**src/rtl/reg_arb_pkg.sv**
```systemverilog
// reg_arb_pkg: shared state encoding and width helper for the register write arbiter
package reg_arb_pkg;
  typedef enum logic {ST_IDLE = 1'b0, ST_HOLD = 1'b1} state_t;
  function automatic int clog2(input int v);
    int r;
    r = 0;
    while ((1 << r) < v) r++;
    return r;
  endfunction
endpackage

```
**src/rtl/reg_write_arbiter_rr_picker.sv**
```systemverilog
// rr_picker: combinational round-robin pick of the first requester at or after ptr
module rr_picker
  import reg_arb_pkg::*;
#(
  parameter int NREQ = 4,
  parameter int GW = clog2(NREQ)
) (
  input  logic [NREQ-1:0] i_req,
  input  logic [GW-1:0]   i_ptr,
  output logic [GW-1:0]   o_g,
  output logic            o_valid
);
  logic [GW-1:0] w_idx;
  always_comb begin
    o_g = '0;
    o_valid = 1'b0;
    w_idx = '0;
    for (int k = NREQ - 1; k >= 0; k--) begin
      w_idx = GW'((int'(i_ptr) + k) % NREQ);
      if (i_req[w_idx]) begin
        o_g = w_idx;
        o_valid = 1'b1;
      end
    end
  end
endmodule

```
**src/rtl/reg_write_arbiter.sv**
```systemverilog
// reg_write_arbiter: round-robin shared register with a guaranteed hold window after each load
module reg_write_arbiter
  import reg_arb_pkg::*;
#(
  parameter int N = 16,
  parameter int NREQ = 4,
  parameter int HOLD = 2
) (
  input  logic                     clk,
  input  logic                     rst,
  input  logic [NREQ-1:0]          req,
  input  logic [NREQ*N-1:0]        din,
  output logic [NREQ-1:0]          ack,
  output logic [N-1:0]             out,
  output logic [clog2(NREQ)-1:0]   owner,
  output logic                     busy
);
  localparam int GW = clog2(NREQ);
  localparam int CW = clog2(HOLD + 1);
  state_t r_state, w_state_nxt;
  logic [GW-1:0] r_ptr, r_owner, w_g;
  logic [CW-1:0] r_cnt;
  logic [NREQ-1:0] r_ack;
  logic [N-1:0] r_out;
  logic w_valid, w_grant;
  rr_picker #(.NREQ(NREQ), .GW(GW)) u_pick (
    .i_req(req), .i_ptr(r_ptr), .o_g(w_g), .o_valid(w_valid)
  );
  assign w_grant = (r_state == ST_IDLE) && w_valid;
  always_comb begin
    w_state_nxt = (r_state == ST_IDLE) ? (w_valid ? ST_HOLD : ST_IDLE)
                                       : ((r_cnt == '0) ? ST_IDLE : ST_HOLD);
  end
  always_ff @(posedge clk) begin
    r_state <= rst ? ST_IDLE : w_state_nxt;
  end
  always_ff @(posedge clk) begin
    if (rst) begin
      r_out <= '0;
      r_owner <= '0;
      r_ack <= '0;
      r_ptr <= '0;
      r_cnt <= '0;
    end else begin
      r_ack <= w_grant ? (NREQ'(1) << w_g) : '0;
      if (w_grant) begin
        r_out <= din[int'(w_g)*N +: N];
        r_owner <= w_g;
        r_ptr <= (w_g == GW'(NREQ - 1)) ? '0 : w_g + GW'(1);
        r_cnt <= CW'(HOLD - 1);
      end else if (r_state == ST_HOLD && r_cnt != '0) begin
        r_cnt <= r_cnt - CW'(1);
      end
    end
  end
  assign ack = r_ack;
  assign out = r_out;
  assign owner = r_owner;
  assign busy = (r_state == ST_HOLD);
endmodule

```
**config.mk**
```make
export PLATFORM = asap7
export DESIGN_NAME = reg_write_arbiter
export DESIGN_NICKNAME = d
export VERILOG_FILES = /design/src/rtl/reg_arb_pkg.sv /design/src/rtl/reg_write_arbiter_rr_picker.sv /design/src/rtl/reg_write_arbiter.sv
export SDC_FILE = /design/constraint.sdc
export NUM_CORES = 1
export LEC_CHECK = 0
export ABC_AREA = 1
export ABC_CLOCK_PERIOD_IN_PS = 435
export BUFFER_PORTS_ARGS = -buffer_cell BUFx2_ASAP7_75t_R
export CAP_MARGIN = 20
export CORE_ASPECT_RATIO = 1.5
export CORE_MARGIN = 1.5
export CORE_UTILIZATION = 42
export CORNER = TC
export CTS_BUF_LIST = BUFx4_ASAP7_75t_R
export DETAILED_ROUTE_END_ITERATION = 10
export PLACE_DENSITY_LB_ADDON = 0.1
export SLEW_MARGIN = 10
export SYNTH_ARGS = -nofsm -noshare
export SYNTH_HDL_FRONTEND = slang
export SYNTH_HIERARCHICAL = 1
export SYNTH_MINIMUM_KEEP_SIZE = 0
export SYNTH_SLANG_ARGS = --single-unit
```
**constraint.sdc**
```tcl
# times in ps, capacitances in fF
create_clock -name clk -period 435 [get_ports clk]
set_clock_uncertainty 10 [all_clocks]
set_input_delay 43.5 -clock clk [delete_from_list [all_inputs] [get_ports clk]]
set_output_delay 43.5 -clock clk [all_outputs]
set_load 1 [all_outputs]
```
Word level (Yosys, flattened, before mapping)
Index checks and enable logic that the tools add are counted.

storage, ports and cells
  bits in registers = 27
  output and inout bits = 23
  logic and storage cells = 50

cells by class
  add/sub/neg operators = 5
  order comparisons = 4
  eq/ne operators = 1
  shift-type cells = 2
  mux-type cells = 22
  bitwise operators = 2
  reductions and logical operators = 7

operators by type and width
  operator                                                                      count
  64-bit by 7-bit indexed part select with 16-bit output                        1
  1-bit 2-to-1 mux                                                              13
  2-bit by 3-bit less-than comparator with 1-bit output, second input constant  4
  2-bit 2-to-1 mux                                                              5
  1-bit binary-select mux with 2-bit select                                     4
  2-bit by 1-bit adder with 2-bit output, second input constant                 2
  2-bit adder, second input constant                                            2
  2-bit nonzero test                                                            2
  2-bit OR reduction                                                            2
  1-bit by 2-bit << shifter with 4-bit output, first input constant             1
  2-bit == test, second input constant                                          1
  1-bit logical AND                                                             2
  2-bit logical NOT                                                             1
  1-bit NOT                                                                     2
  2-bit by 1-bit subtractor with 2-bit output, second input constant            1

Logic depth before layout (Yosys ltp)
Gate-level depths: netlist (run 1).

  depth in word-level cells = 10
  depth in mapped cells = 15
  mapped depth without buffers = 13

By module
Netlist (run 1), hierarchy kept.

modules (own cells, without submodules)
  module             times used  cells an instance  area an instance (um2)  sequential area each (um2)
  reg_write_arbiter  1           242                27.133                  7.873
  rr_picker          1           47                 5.045                   0.000

Least setup slack after synthesis (run 1)
Ideal clock, no wire load.

  kind = reg-to-reg
  from = reg r_ptr[0]
  to = reg r_out[3] (netlist: out[3])
  setup time = 20.6 ps
  arrival time = 311.6 ps
  required time = 404.4 ps
  setup slack = 92.8 ps
  stages on the path, launching flop included = 13
  clock period less this slack = 342.2 ps
  cell sequence = DFFHQNx1 > INVx1 > BUFx12f > XNOR2x1 > AND2x2 > NOR2x1 > AOI21x1 > OAI21x1 > BUFx6f > BUFx3 > AOI21x1 > AND2x2 > OAI21x1

on the way
  longest elaborated chain between the ends = 8
  elaborated cells on any way between the ends = 21
  classes of those cells = add/sub: 3; shift: 1; mux: 16; reduce/logical: 1

ends and longest elaborated chain
  item                                                        RTL line                           RTL
  start, declared                                             reg_write_arbiter.sv:21            logic [GW-1:0] r_ptr, r_owner, w_g;
  start signal, assigned                                      reg_write_arbiter.sv:49            r_ptr <= (w_g == GW'(NREQ - 1)) ? '0 : w_g + GW'(1);
  2-bit adder                                                 reg_write_arbiter_rr_picker.sv:19  w_idx = GW'((int'(i_ptr) + k) % NREQ);
  1-bit binary-select mux with 2-bit select                   reg_write_arbiter_rr_picker.sv:20  if (i_req[w_idx]) begin
  1-bit 2-to-1 mux (not written as such)                      reg_write_arbiter_rr_picker.sv:20
  2-bit 2-to-1 mux (3 in series)                              reg_write_arbiter_rr_picker.sv:20
  2-bit 2-to-1 mux (*)                                        reg_write_arbiter_rr_picker.sv:20
  named net w_g[0]                                            reg_write_arbiter.sv:21
  64-bit by 7-bit indexed part select with 16-bit output (*)  reg_write_arbiter.sv:47            r_out <= din[int'(w_g)*N +: N];
  end signal, assigned                                        reg_write_arbiter.sv:47
  end, declared                                               reg_write_arbiter.sv:24            logic [N-1:0] r_out;

Mark *: on every way through the listed nets, which the timed path passes. The rest lies on a longest branch. The select of a mux whose other input is x is not followed.
A chain may end at the register's enable or synchronous reset.

Worst setup path in the final report (run 1)
  from = reg r_ptr[0]
  to = reg r_out[10] (netlist: out[10])

Same word-level chain as after synthesis.

==> metrics.txt, run 1 <==
RSZ-0062 raised after global routing=false; M4 usage=between 2 and 3%; Seq pwr share=20.2%; clk slew on worst S/H paths=27 ps; Mapped Avg Cell Area=0.111 sq um; clk buf depth=2; CP cell instances=INVx1 -> BUFx3 -> XNOR2x1 -> INVx4 -> NAND2x2 -> OAI21x1 -> OAI21x1 -> OAI21x1 -> INVx2 -> BUFx3 -> AND2x2 -> OAI21x1 -> OAI21x1; Synth area leader=DFFHQNx1; Layout area overhead=26.6%; run status=finished clean; vias in the first global route=2543; share of cells above drive strength 1=between 40% and 50%; Storage cell area=between 7 and 8 sq um; post-route setup slack=47.9 ps; Least-Margin Pin Slew=roughly 130 ps; Setup Total Neg Slack=0 ps; Final GP Congestion=0.540; DR vias/cell=5.26; Final Hold Fails=0; PwrDens=between 15000 and 20000 mW/mm^2; Vias=2399; initial DRC count=28; M3 usage=~11%; Skew-Pair Late Insertion Delay=55 ps; gr busiest metal=M2; relative slew slack=between 50 and 60%; total power=~630 uW; critical-path maximum fanout=14; fillcell total=471; setup bufs post-CTS=0; Num CTS Buffers=3; M3 WL=301 microns; Gate power share=73.7%; Die W=10.1 microns; DRC=0; Setup crit end kind=flop; Die Y=about 14 microns; hold_sp=rst; GRT Overall Usage=around 6%; Congestion Overflow GR=0; Gate Count Post-Synth=289; Int Power=approximately 320 uW; YS warnings=33; port bufs=between 90 and 100; final wirelength=a little under 700 microns; post-route ant nets=0; CTS tree=done; DP Worst Slack=approximately 44 ps; area of the multi-input gates=19.9 sq um; worst hold path class=in2reg; share of the synthesized area in the top cell type=24.5%; first-pass GRT wire length=1120 microns; M2 usage=12.1%; peak supply drop=between 3 and 4 mV; critical path arrival=420 ps; FF+latch count, synth=27; clock sinks=27; largest stage delay on the critical path=roughly 60 ps; M2 WL=241 microns; Synth cell types=23; Crit-path slowest cell=DFFHQNx1; Max Clock Freq=2580 MHz; CTS Root Cell=BUFx4; syn_nets=359; Max-cap violations=0; most frequent CP cell=OAI21x1; Final min period=~390 ps; Syn Std Cell Area=32.2 sq um; Worst R2R Path Depth=13; Crit Reg-Reg Endpoint=out[10]; Final setup viols=0; ant diodes=0; largest net degree at the start of global routing=38; initial core utilization=42.9%; H-tree depth=1; routed length on M4=64 microns; R2R Path Start=r_ptr[0]; clock network fraction of design power=6.1%; core area=between 70 and 80 sq um; fin crit share=89.0%; io pins=93; CP Data Required Time=468 ps; hold endpoint=r_ptr[1]; Synth area leaders=DFFHQNx1, OAI21x1, NAND2x1; R2R setup slack=48 ps; Switching Power=306 uW; DR pass1 iterations=3; CP Class=reg2reg; Post-DP HPWL=567 microns; Total Nets Final=449; Max Slew Vio Count=0; CP Launch Type=flop; Switching Share=48.6%; WL/cell=1.48 microns; Hold Path Cell Cnt=3; die area=139 sq um; P_leak=32.2 nW; sequential area share after synthesis=24.5%; FP Rows=39
==> Yosys cell counts <==
cell type	n
INVx2	1
INVx4	1
AO21x1	1
BUFx3	4
OAI21x1	58
NAND2x2	12
NOR2x1	10
NOR2x2	1
AOI21x1	19
AND2x6	1
BUFx12f	2
XNOR2x1	1
OA21x2	4
OR4x1	1
AND2x2	35
NAND2x1	45
INVx1	55
AO22x2	1
BUFx6f	3
BUFx2	5
INVx8	1
AND3x1	1
DFFHQNx1	27
==> sequential cells by signal (all words and copies together), names as in the netlist <==
register	cells
out	16
ack	4
owner	2
r_cnt	2
r_ptr	2
busy	1
==> per-stage QoR <==
step,instances,utilization [%],hold slack [ps],instance area [sq um]
floorplan,289,-,28.2,32.2
global placement,451,53.6,42.0,40.2
detailed placement,451,53.6,42.4,40.2
CTS,456,54.3,4.25,40.7
global route,456,54.3,3.99,40.7
finish,456,54.3,5.39,40.7
==> metal layers <==
metal / up-vias / part of all wire (%)
M7: - / 0
M6: 0 / 0
M5: 0 / 9.6
M4: 57 / 9.5
M3: 116 / 45
M2: 1169 / 36
M1: 1057 / -
==> power groups by stage <==
stage	logic, mW	clock network (mW)	registers, mW
after floorplan	0.416	0	0.130
after global placement	0.465	0	0.131
after detailed placement	0.469	0	0.131
after CTS	0.470	0.0396	0.127
after global routing	0.492	0.0415	0.129
final	0.464	0.0386	0.127
==> worst max path at each step <==
stage / startpoint / cells after the start / slack, ps / to
after floorplan: r_ptr[0] / 12 / 93 / out[3]
after global placement: r_ptr[0] / 13 / 48 / out[10]
after detailed placement: r_ptr[0] / 13 / 44 / out[10]
after CTS: r_ptr[0] / 13 / 45 / out[10]
after global routing: r_ptr[0] / 13 / 29 / out[11]
final: r_ptr[0] / 13 / 48 / out[10]
==> cell type report <==
cell class / instances / area share (%)
well taps: 78 / 5.59
repair buffers: 99 / 18.5
multi-input cells: 190 / 48.9
inverters: 58 / 6.62
clock buffers: 4 / 1.00
flip-flops and latches: 27 / 19.3
==> critical path, delay by kind of cell (launching register included) <==
family | cells | cell delay (ps)
AO/OA/AOI/OAI | 5 | 72
XOR/XNOR | 1 | 42
buffers and inverters | 5 | 144
flip-flops | 1 | 60
AND/OR/NAND/NOR | 2 | 43
==> cells by family after synthesis <==
group | Yosys count | synth area share [%]
AND/OR/NAND/NOR | 106 | 31.5
AO/OA/AOI/OAI | 83 | 29.9
XOR/XNOR | 1 | 0.544
flip-flops | 27 | 24.5
buffers and inverters | 72 | 13.6
==> layout by cell type, fill, tap and decap left out, types with 4 or more instances in the layout <==
cell and n:
BUFx2 93, OAI21x1 58, INVx1 55, NAND2x1 45, AND2x2 35, DFFHQNx1 27, AOI21x1 19, NAND2x2 12
NOR2x1 10, OA21x2 4, BUFx4 4
==> what timing repair did <==
action / CTS / global route
hold endpoints to repair: 1 / 0
resized for setup: 0 / 0
hold buffers: 1 / 0
(Power assumes the default switching activity.)
==> run 2, diff against run 1 <==
--- a/config.mk
+++ b/config.mk
@@ -9,12 +9,15 @@
 export ABC_CLOCK_PERIOD_IN_PS = 435
 export BUFFER_PORTS_ARGS = -buffer_cell BUFx2_ASAP7_75t_R
 export CAP_MARGIN = 20
+export CELL_PAD_IN_SITES_DETAIL_PLACEMENT = 2
+export CELL_PAD_IN_SITES_GLOBAL_PLACEMENT = 2
 export CORE_ASPECT_RATIO = 1.5
 export CORE_MARGIN = 1.5
-export CORE_UTILIZATION = 42
+export CORE_UTILIZATION = 30
 export CORNER = TC
 export CTS_BUF_LIST = BUFx4_ASAP7_75t_R
 export DETAILED_ROUTE_END_ITERATION = 10
+export GPL_ROUTABILITY_DRIVEN = 0
 export PLACE_DENSITY_LB_ADDON = 0.1
 export SLEW_MARGIN = 10
 export SYNTH_ARGS = -nofsm -noshare
==> run 2 against run 1 <==
Compared with the run above: clock power down 4%; sequential share of layout area down 0.20 points; register-to-register slack got worse by 4 ps; critical path type unchanged; largest cell class unchanged.
==> metrics.txt, run 2 (same netlist as run 1, synthesis figures left out) <==
CP Data Required Time=469 ps (about the same); critical path arrival=425 ps (+5 ps); relative slew slack=66.8% (+8.4 points); final wirelength=848 microns (+26%); post-route ant nets=0 (unchanged); Int Power=315 uW (-2.7%); M3 usage=13.2% (+1.9 points); most common cell after layout, fill and taps aside=BUFx2; P_leak=32.1 nW (-0.20%); share of cells above drive strength 1=42.6% (+0.30 points); Die Y=15.7 microns (+14%); vias in the first global route=2740 (+7.7%); total power=632 uW (+0.31%); final hold slack=4.95 ps (-0.440 ps); GRT Overall Usage=5.91% (-0.26 points); M3 WL=435 microns (+45%); H-tree depth=1 (unchanged); clock network fraction of design power=5.9% (-0.2 points); Worst path top cell family by delay=buffers and inverters; Final Hold Fails=0 (unchanged); Vias=2535 (+5.7%); fin crit share=90.0% (+0.99 points); most frequent CP cell=OAI21x1; largest stage delay on the critical path=62 ps (+2 ps); Layout Cells excl Fill=472 (+3.5%); max reg flops=16 (unchanged); worst hold path class=in2reg; clock sinks=27 (unchanged); CP Class=reg2reg; routed length on M4=68 microns (+6.3%); CP cell instances=INVx1 -> BUFx3 -> INVx8 -> NAND2x2 -> NAND2x2 -> NAND2x1 -> NAND2x2 -> INVx1 -> OAI21x1 -> OAI21x1 -> INVx2 -> BUFx3 -> AND2x2 -> OAI21x1 -> OAI21x1; initial DRC count=44 (+57%); Setup crit end kind=flop; DRC=0 (unchanged); die area=180 sq um (+29%); ant diodes=0 (unchanged); Skew-Pair Late Insertion Delay=56 ps (+2 ps); gr busiest metal=M3; clk buf depth=2 (unchanged); CP bufs+invs=6 (+1); most frequent cells in the layout=BUFx2, OAI21x1, INVx1; Seq pwr share=20.1% (about the same); placed cells=467 (+3.5%); Final min period=391 ps (+4.30 ps); run status=finished clean; Num CTS Buffers=3 (unchanged); Switching Share=50.2% (+1.5 points); peak supply drop=3.08 mV (-14%); Setup Total Neg Slack=0 ps (unchanged); critical-path maximum fanout=30 (+16); Max Clock Freq=2550 MHz (-1.1%); Least-Margin Pin Slew=106 ps (-26.9 ps); CTS tree=done; Post-DP HPWL=719 microns (+27%); largest net degree at the start of global routing=31 (-18%); placed inst area=40.7 sq um (+1.2%); Total Nets Final=451 (+0.45%); port bufs=92 (unchanged); FP Rows=46 (+18%); core area=105 sq um (+39%); CTS Root Cell=BUFx4; post-route setup slack=43.6 ps (-4.30 ps); io pins=93 (unchanged); first-pass GRT wire length=1350 microns (+20%); Switching Power=317 uW (+3.4%); DP Worst Slack=45.9 ps (+2.19 ps); fin area=41.1 sq um (+1.0%); Max-cap violations=0 (unchanged); Gate power share=74.0% (+0.3 points); Congestion Overflow GR=0 (unchanged); M2 WL=274 microns (+14%); Layout area overhead=27.9%; M2 usage=9.52% (-2.5 points); M4 usage=2.71% (-0.12 points); Die W=11.5 microns (+13%); clk slew on worst S/H paths=30 ps (+3 ps); PwrDens=15400 mW/mm^2 (-0.72%); WL/cell=1.80 microns (+22%); DR pass1 iterations=4 (+1); Final setup viols=0 (unchanged); Finished Core Util=39.3% (-15 points); initial core utilization=30.8% (-12 points); DR vias/cell=5.37 (+2.1%); RSZ-0062 raised after global routing=false; Max Slew Vio Count=0 (unchanged); setup bufs post-CTS=0 (unchanged); fillcell total=733 (+56%); CP Launch Type=flop; Crit-path slowest cell=DFFHQNx1
## run 2: cell types whose count changed in the layout (fill, tap and decap cells not counted), sizes merged
| cell | delta |
|---|---|
| BUF | +1 |
| INV | +1 |
## run 2: worst register-to-register path: cells and delay by family, from the launching register on
| kind | cells | stage delay (ps) |
|---|---|---|
| DFF | 1 | 62 |
| and+or+nand+nor | 5 | 112 |
| buffers and inverters | 6 | 140 |
| AOI/OAI and AO/OA | 4 | 55 |
## run 2: routing by layer
layer	part of all wire [%]	up-vias
M7	0	-
M6	0	0
M5	8.1	2
M4	8.0	59
M3	51	118
M2	32	1295
M1	-	1061
## run 2: worst paths after layout
kind	from	cells past startpoint	end	slack [ps]
max	r_ptr[0]	15	out[11]	44
min	rst	3	r_ptr[1]	5
max reg2reg	r_ptr[0]	15	out[11]	44
min reg2reg	r_ptr[0]	1	r_ptr[0]	41
## run 2: cell type report
cell class / count / area, sq um / share of cell area (%)
Clock inverter: 1 / 0.0583 / 0.142
Inverter: 58 / 2.70 / 6.56
Sequential cell: 27 / 7.87 / 19.1
Clock buffer: 3 / 0.306 / 0.744
Multi-Input combinational cell: 190 / 19.9 / 48.4
Timing Repair Buffer: 101 / 7.60 / 18.5
Tap cell: 92 / 2.68 / 6.52
## run 2: power by group through the flow
stage	logic, mW	clock network, mW	registers (mW)
after floorplan	0.416	0	0.130
after global placement	0.471	0	0.131
after detailed placement	0.477	0	0.131
after CTS	0.478	0.0388	0.128
after global routing	0.499	0.0405	0.128
final	0.468	0.0370	0.127
## run 2: timing repair
item / CTS / global route
hold buffers: 1 / 0
hold endpoints to repair: 1 / 0
gates resized for setup: 0 / 0
==> run 3, diff against run 2 <==
--- a/config.mk
+++ b/config.mk
@@ -6,14 +6,14 @@
 export NUM_CORES = 1
 export LEC_CHECK = 0
 export ABC_AREA = 1
-export ABC_CLOCK_PERIOD_IN_PS = 435
+export ABC_CLOCK_PERIOD_IN_PS = 480
 export BUFFER_PORTS_ARGS = -buffer_cell BUFx2_ASAP7_75t_R
 export CAP_MARGIN = 20
 export CELL_PAD_IN_SITES_DETAIL_PLACEMENT = 2
 export CELL_PAD_IN_SITES_GLOBAL_PLACEMENT = 2
 export CORE_ASPECT_RATIO = 1.5
 export CORE_MARGIN = 1.5
-export CORE_UTILIZATION = 30
+export CORE_UTILIZATION = 33
 export CORNER = TC
 export CTS_BUF_LIST = BUFx4_ASAP7_75t_R
 export DETAILED_ROUTE_END_ITERATION = 10
==> constraint.sdc (replaced) <==
# times in ps, capacitances in fF
create_clock -name clk -period 480 [get_ports clk]
set_clock_uncertainty 10 [all_clocks]
set_input_delay 24 -clock clk [delete_from_list [all_inputs] [get_ports clk]]
set_output_delay 24 -clock clk [all_outputs]
set_load 1 [all_outputs]
==> run 3 against run 2 <==
Compared with the run above: sequential share of layout area fell by 1.4 points; utilization is 7.1 points higher; global-route usage rose by 0.72 points; final area grew 7.9%; clock-buffer cell count did not move; hold slack got worse by 2.7 ps; largest power group unchanged.
==> metrics.txt, run 3 (same netlist as run 1, synthesis figures left out) <==
run status=finished clean; Post-DP HPWL=690 microns (-4.1%); fin crit share=87.6% (-2.4 points); placed inst area=40.4 sq um (-0.79%); clk buf depth=2 (unchanged); critical-path maximum fanout=31 (+3.3%); R2R Path Start=r_ptr[0]; CP Data Required Time=517 ps (+48 ps); Max Clock Freq=2380 MHz (-6.9%); Vias=2709 (+6.9%); Final min period=420 ps (+29.0 ps); CP Launch Type=flop; post-route setup slack=59.6 ps (+16.0 ps); Final setup viols=0 (unchanged); FP Rows=44 (-4.3%); initial DRC count=10 (-77%); io pins=93 (unchanged); CP Launch Point=r_ptr[0]; Final Hold Fails=0 (unchanged); setup bufs post-CTS=0 (unchanged); Setup crit end kind=flop; Max Slew Vio Count=0 (unchanged); peak supply drop=3.12 mV (+1.6%); final hold slack=2.30 ps (-2.65 ps); share of cells above drive strength 1=49.1% (+6.4 points); CTS Root Cell=BUFx4; largest net degree at the start of global routing=32 (+3.2%); first-pass GRT wire length=1430 microns (+6.0%); P_leak=35.6 nW (+11%); Worst R2R Path Depth=15 (unchanged); post-route ant nets=0 (unchanged); H-tree depth=1 (unchanged); clk slew on worst S/H paths=31 ps (about the same); max reg flops=16 (unchanged); most common cell after layout, fill and taps aside=BUFx2; final wirelength=873 microns (+2.9%); Least-Margin Pin Slew=110 ps (+3.19 ps); RSZ-0062 raised after global routing=false; Die W=11.1 microns (-3.4%); DR pass1 iterations=4 (unchanged); DP Worst Slack=85.5 ps (+39.7 ps); CTS tree=done; initial core utilization=33.7% (+2.9 points); hold_sp=rst; Total Nets Final=499 (+11%); ant diodes=0 (unchanged); clock sinks=27 (unchanged); Die Y=15.1 microns (-3.8%); Skew-Pair Late Insertion Delay=56 ps (about the same); core area=95.6 sq um (-8.6%); CP Class=reg2reg; port bufs=92 (unchanged); relative slew slack=65.8% (-1.0 points); WL/cell=1.69 microns (-5.8%); worst hold path class=in2reg; die area=167 sq um (-7.1%); Max-cap violations=0 (unchanged); DRC=0 (unchanged); Congestion Overflow GR=0 (unchanged); critical path arrival=458 ps (+32 ps); Hold Path Cell Cnt=4 (+1); fin area=44.4 sq um (+7.9%); DR vias/cell=5.25 (-2.2%); Layout area overhead=38.0%; Setup Total Neg Slack=0 ps (unchanged); GRT Overall Usage=6.63% (+0.72 points); most frequent cells in the layout=BUFx2, OAI21x1, INVx1; vias in the first global route=3084 (+13%); Num CTS Buffers=3 (unchanged); PwrDens=14100 mW/mm^2 (-8.1%)
[run 3: changes by cell type in the layout (fill, tap and decap cells not counted)]
| cell | change |
|---|---|
| BUFx2 | +49 |
| BUFx3 | +1 |
| BUFx6f | -2 |
[run 3: per-layer routing]
layer | share of wire [%] | wire, microns | global-route usage, %
M2 | 31 | 274 | 10.7
M3 | 52 | 457 | 14.9
M4 | 7.9 | 69 | 2.86
M5 | 8.2 | 72 | 3.63
M6 | 0 | 0 | 0
M7 | 0 | 0 | 0
[run 3: area by class of cell]
class | count | area (sq um)
inverter | 58 | 2.70
multi-input combinational | 190 | 19.9
sequential | 27 | 7.87
clock buffer | 3 | 0.306
timing repair buffer | 149 | 11.0
tap | 88 | 2.57
clock inverter | 1 | 0.0583
fill | 758 | 51.2
[run 3: power by group]
group / switching (mW) / leakage (nW) / total [mW] / internal (mW)
Clock: 0.0216 / 0.409 / 0.0336 / 0.0120
Sequential: 0.00842 / 6.08 / 0.116 / 0.107
Combinational: 0.270 / 29.1 / 0.477 / 0.207
Total: 0.300 / 35.6 / 0.627 / 0.327
[run 3: worst max-delay path: stages (launching register included)]
cell	delay [ps]
DFFHQNx1	61
INVx1	14
BUFx3	37
XNOR2x1	42
INVx4	15
NAND2x2	15
OAI21x1	14
OAI21x1	16
OAI21x1	17
INVx2	11
BUFx3	53
NAND2x1	17
AND2x2	25
BUFx2	19
OAI21x1	11
BUFx2	19
[run 3: what timing repair did]
item | CTS | global route
hold buffers | 50 | 0
setup endpoints to repair | 0 | 0
gates resized for setup | 0 | 0
hold endpoints to repair | 19 | 0
[run 3: metrics by stage]
stage	utilization (%)	instances	total power, mW
CTS	46.4	516	0.633
detailed placement	42.3	462	0.544
global placement	42.3	462	0.538
floorplan	-	289	0.495
finish	46.4	516	0.627
global route	46.4	516	0.662
[run 3: worst paths after layout]
path	slack, ps	endpoint
setup / recovery	60	out[10]
hold / removal	2	r_ptr[1]
setup reg to reg	60	out[10]
hold reg to reg	42	owner[1]
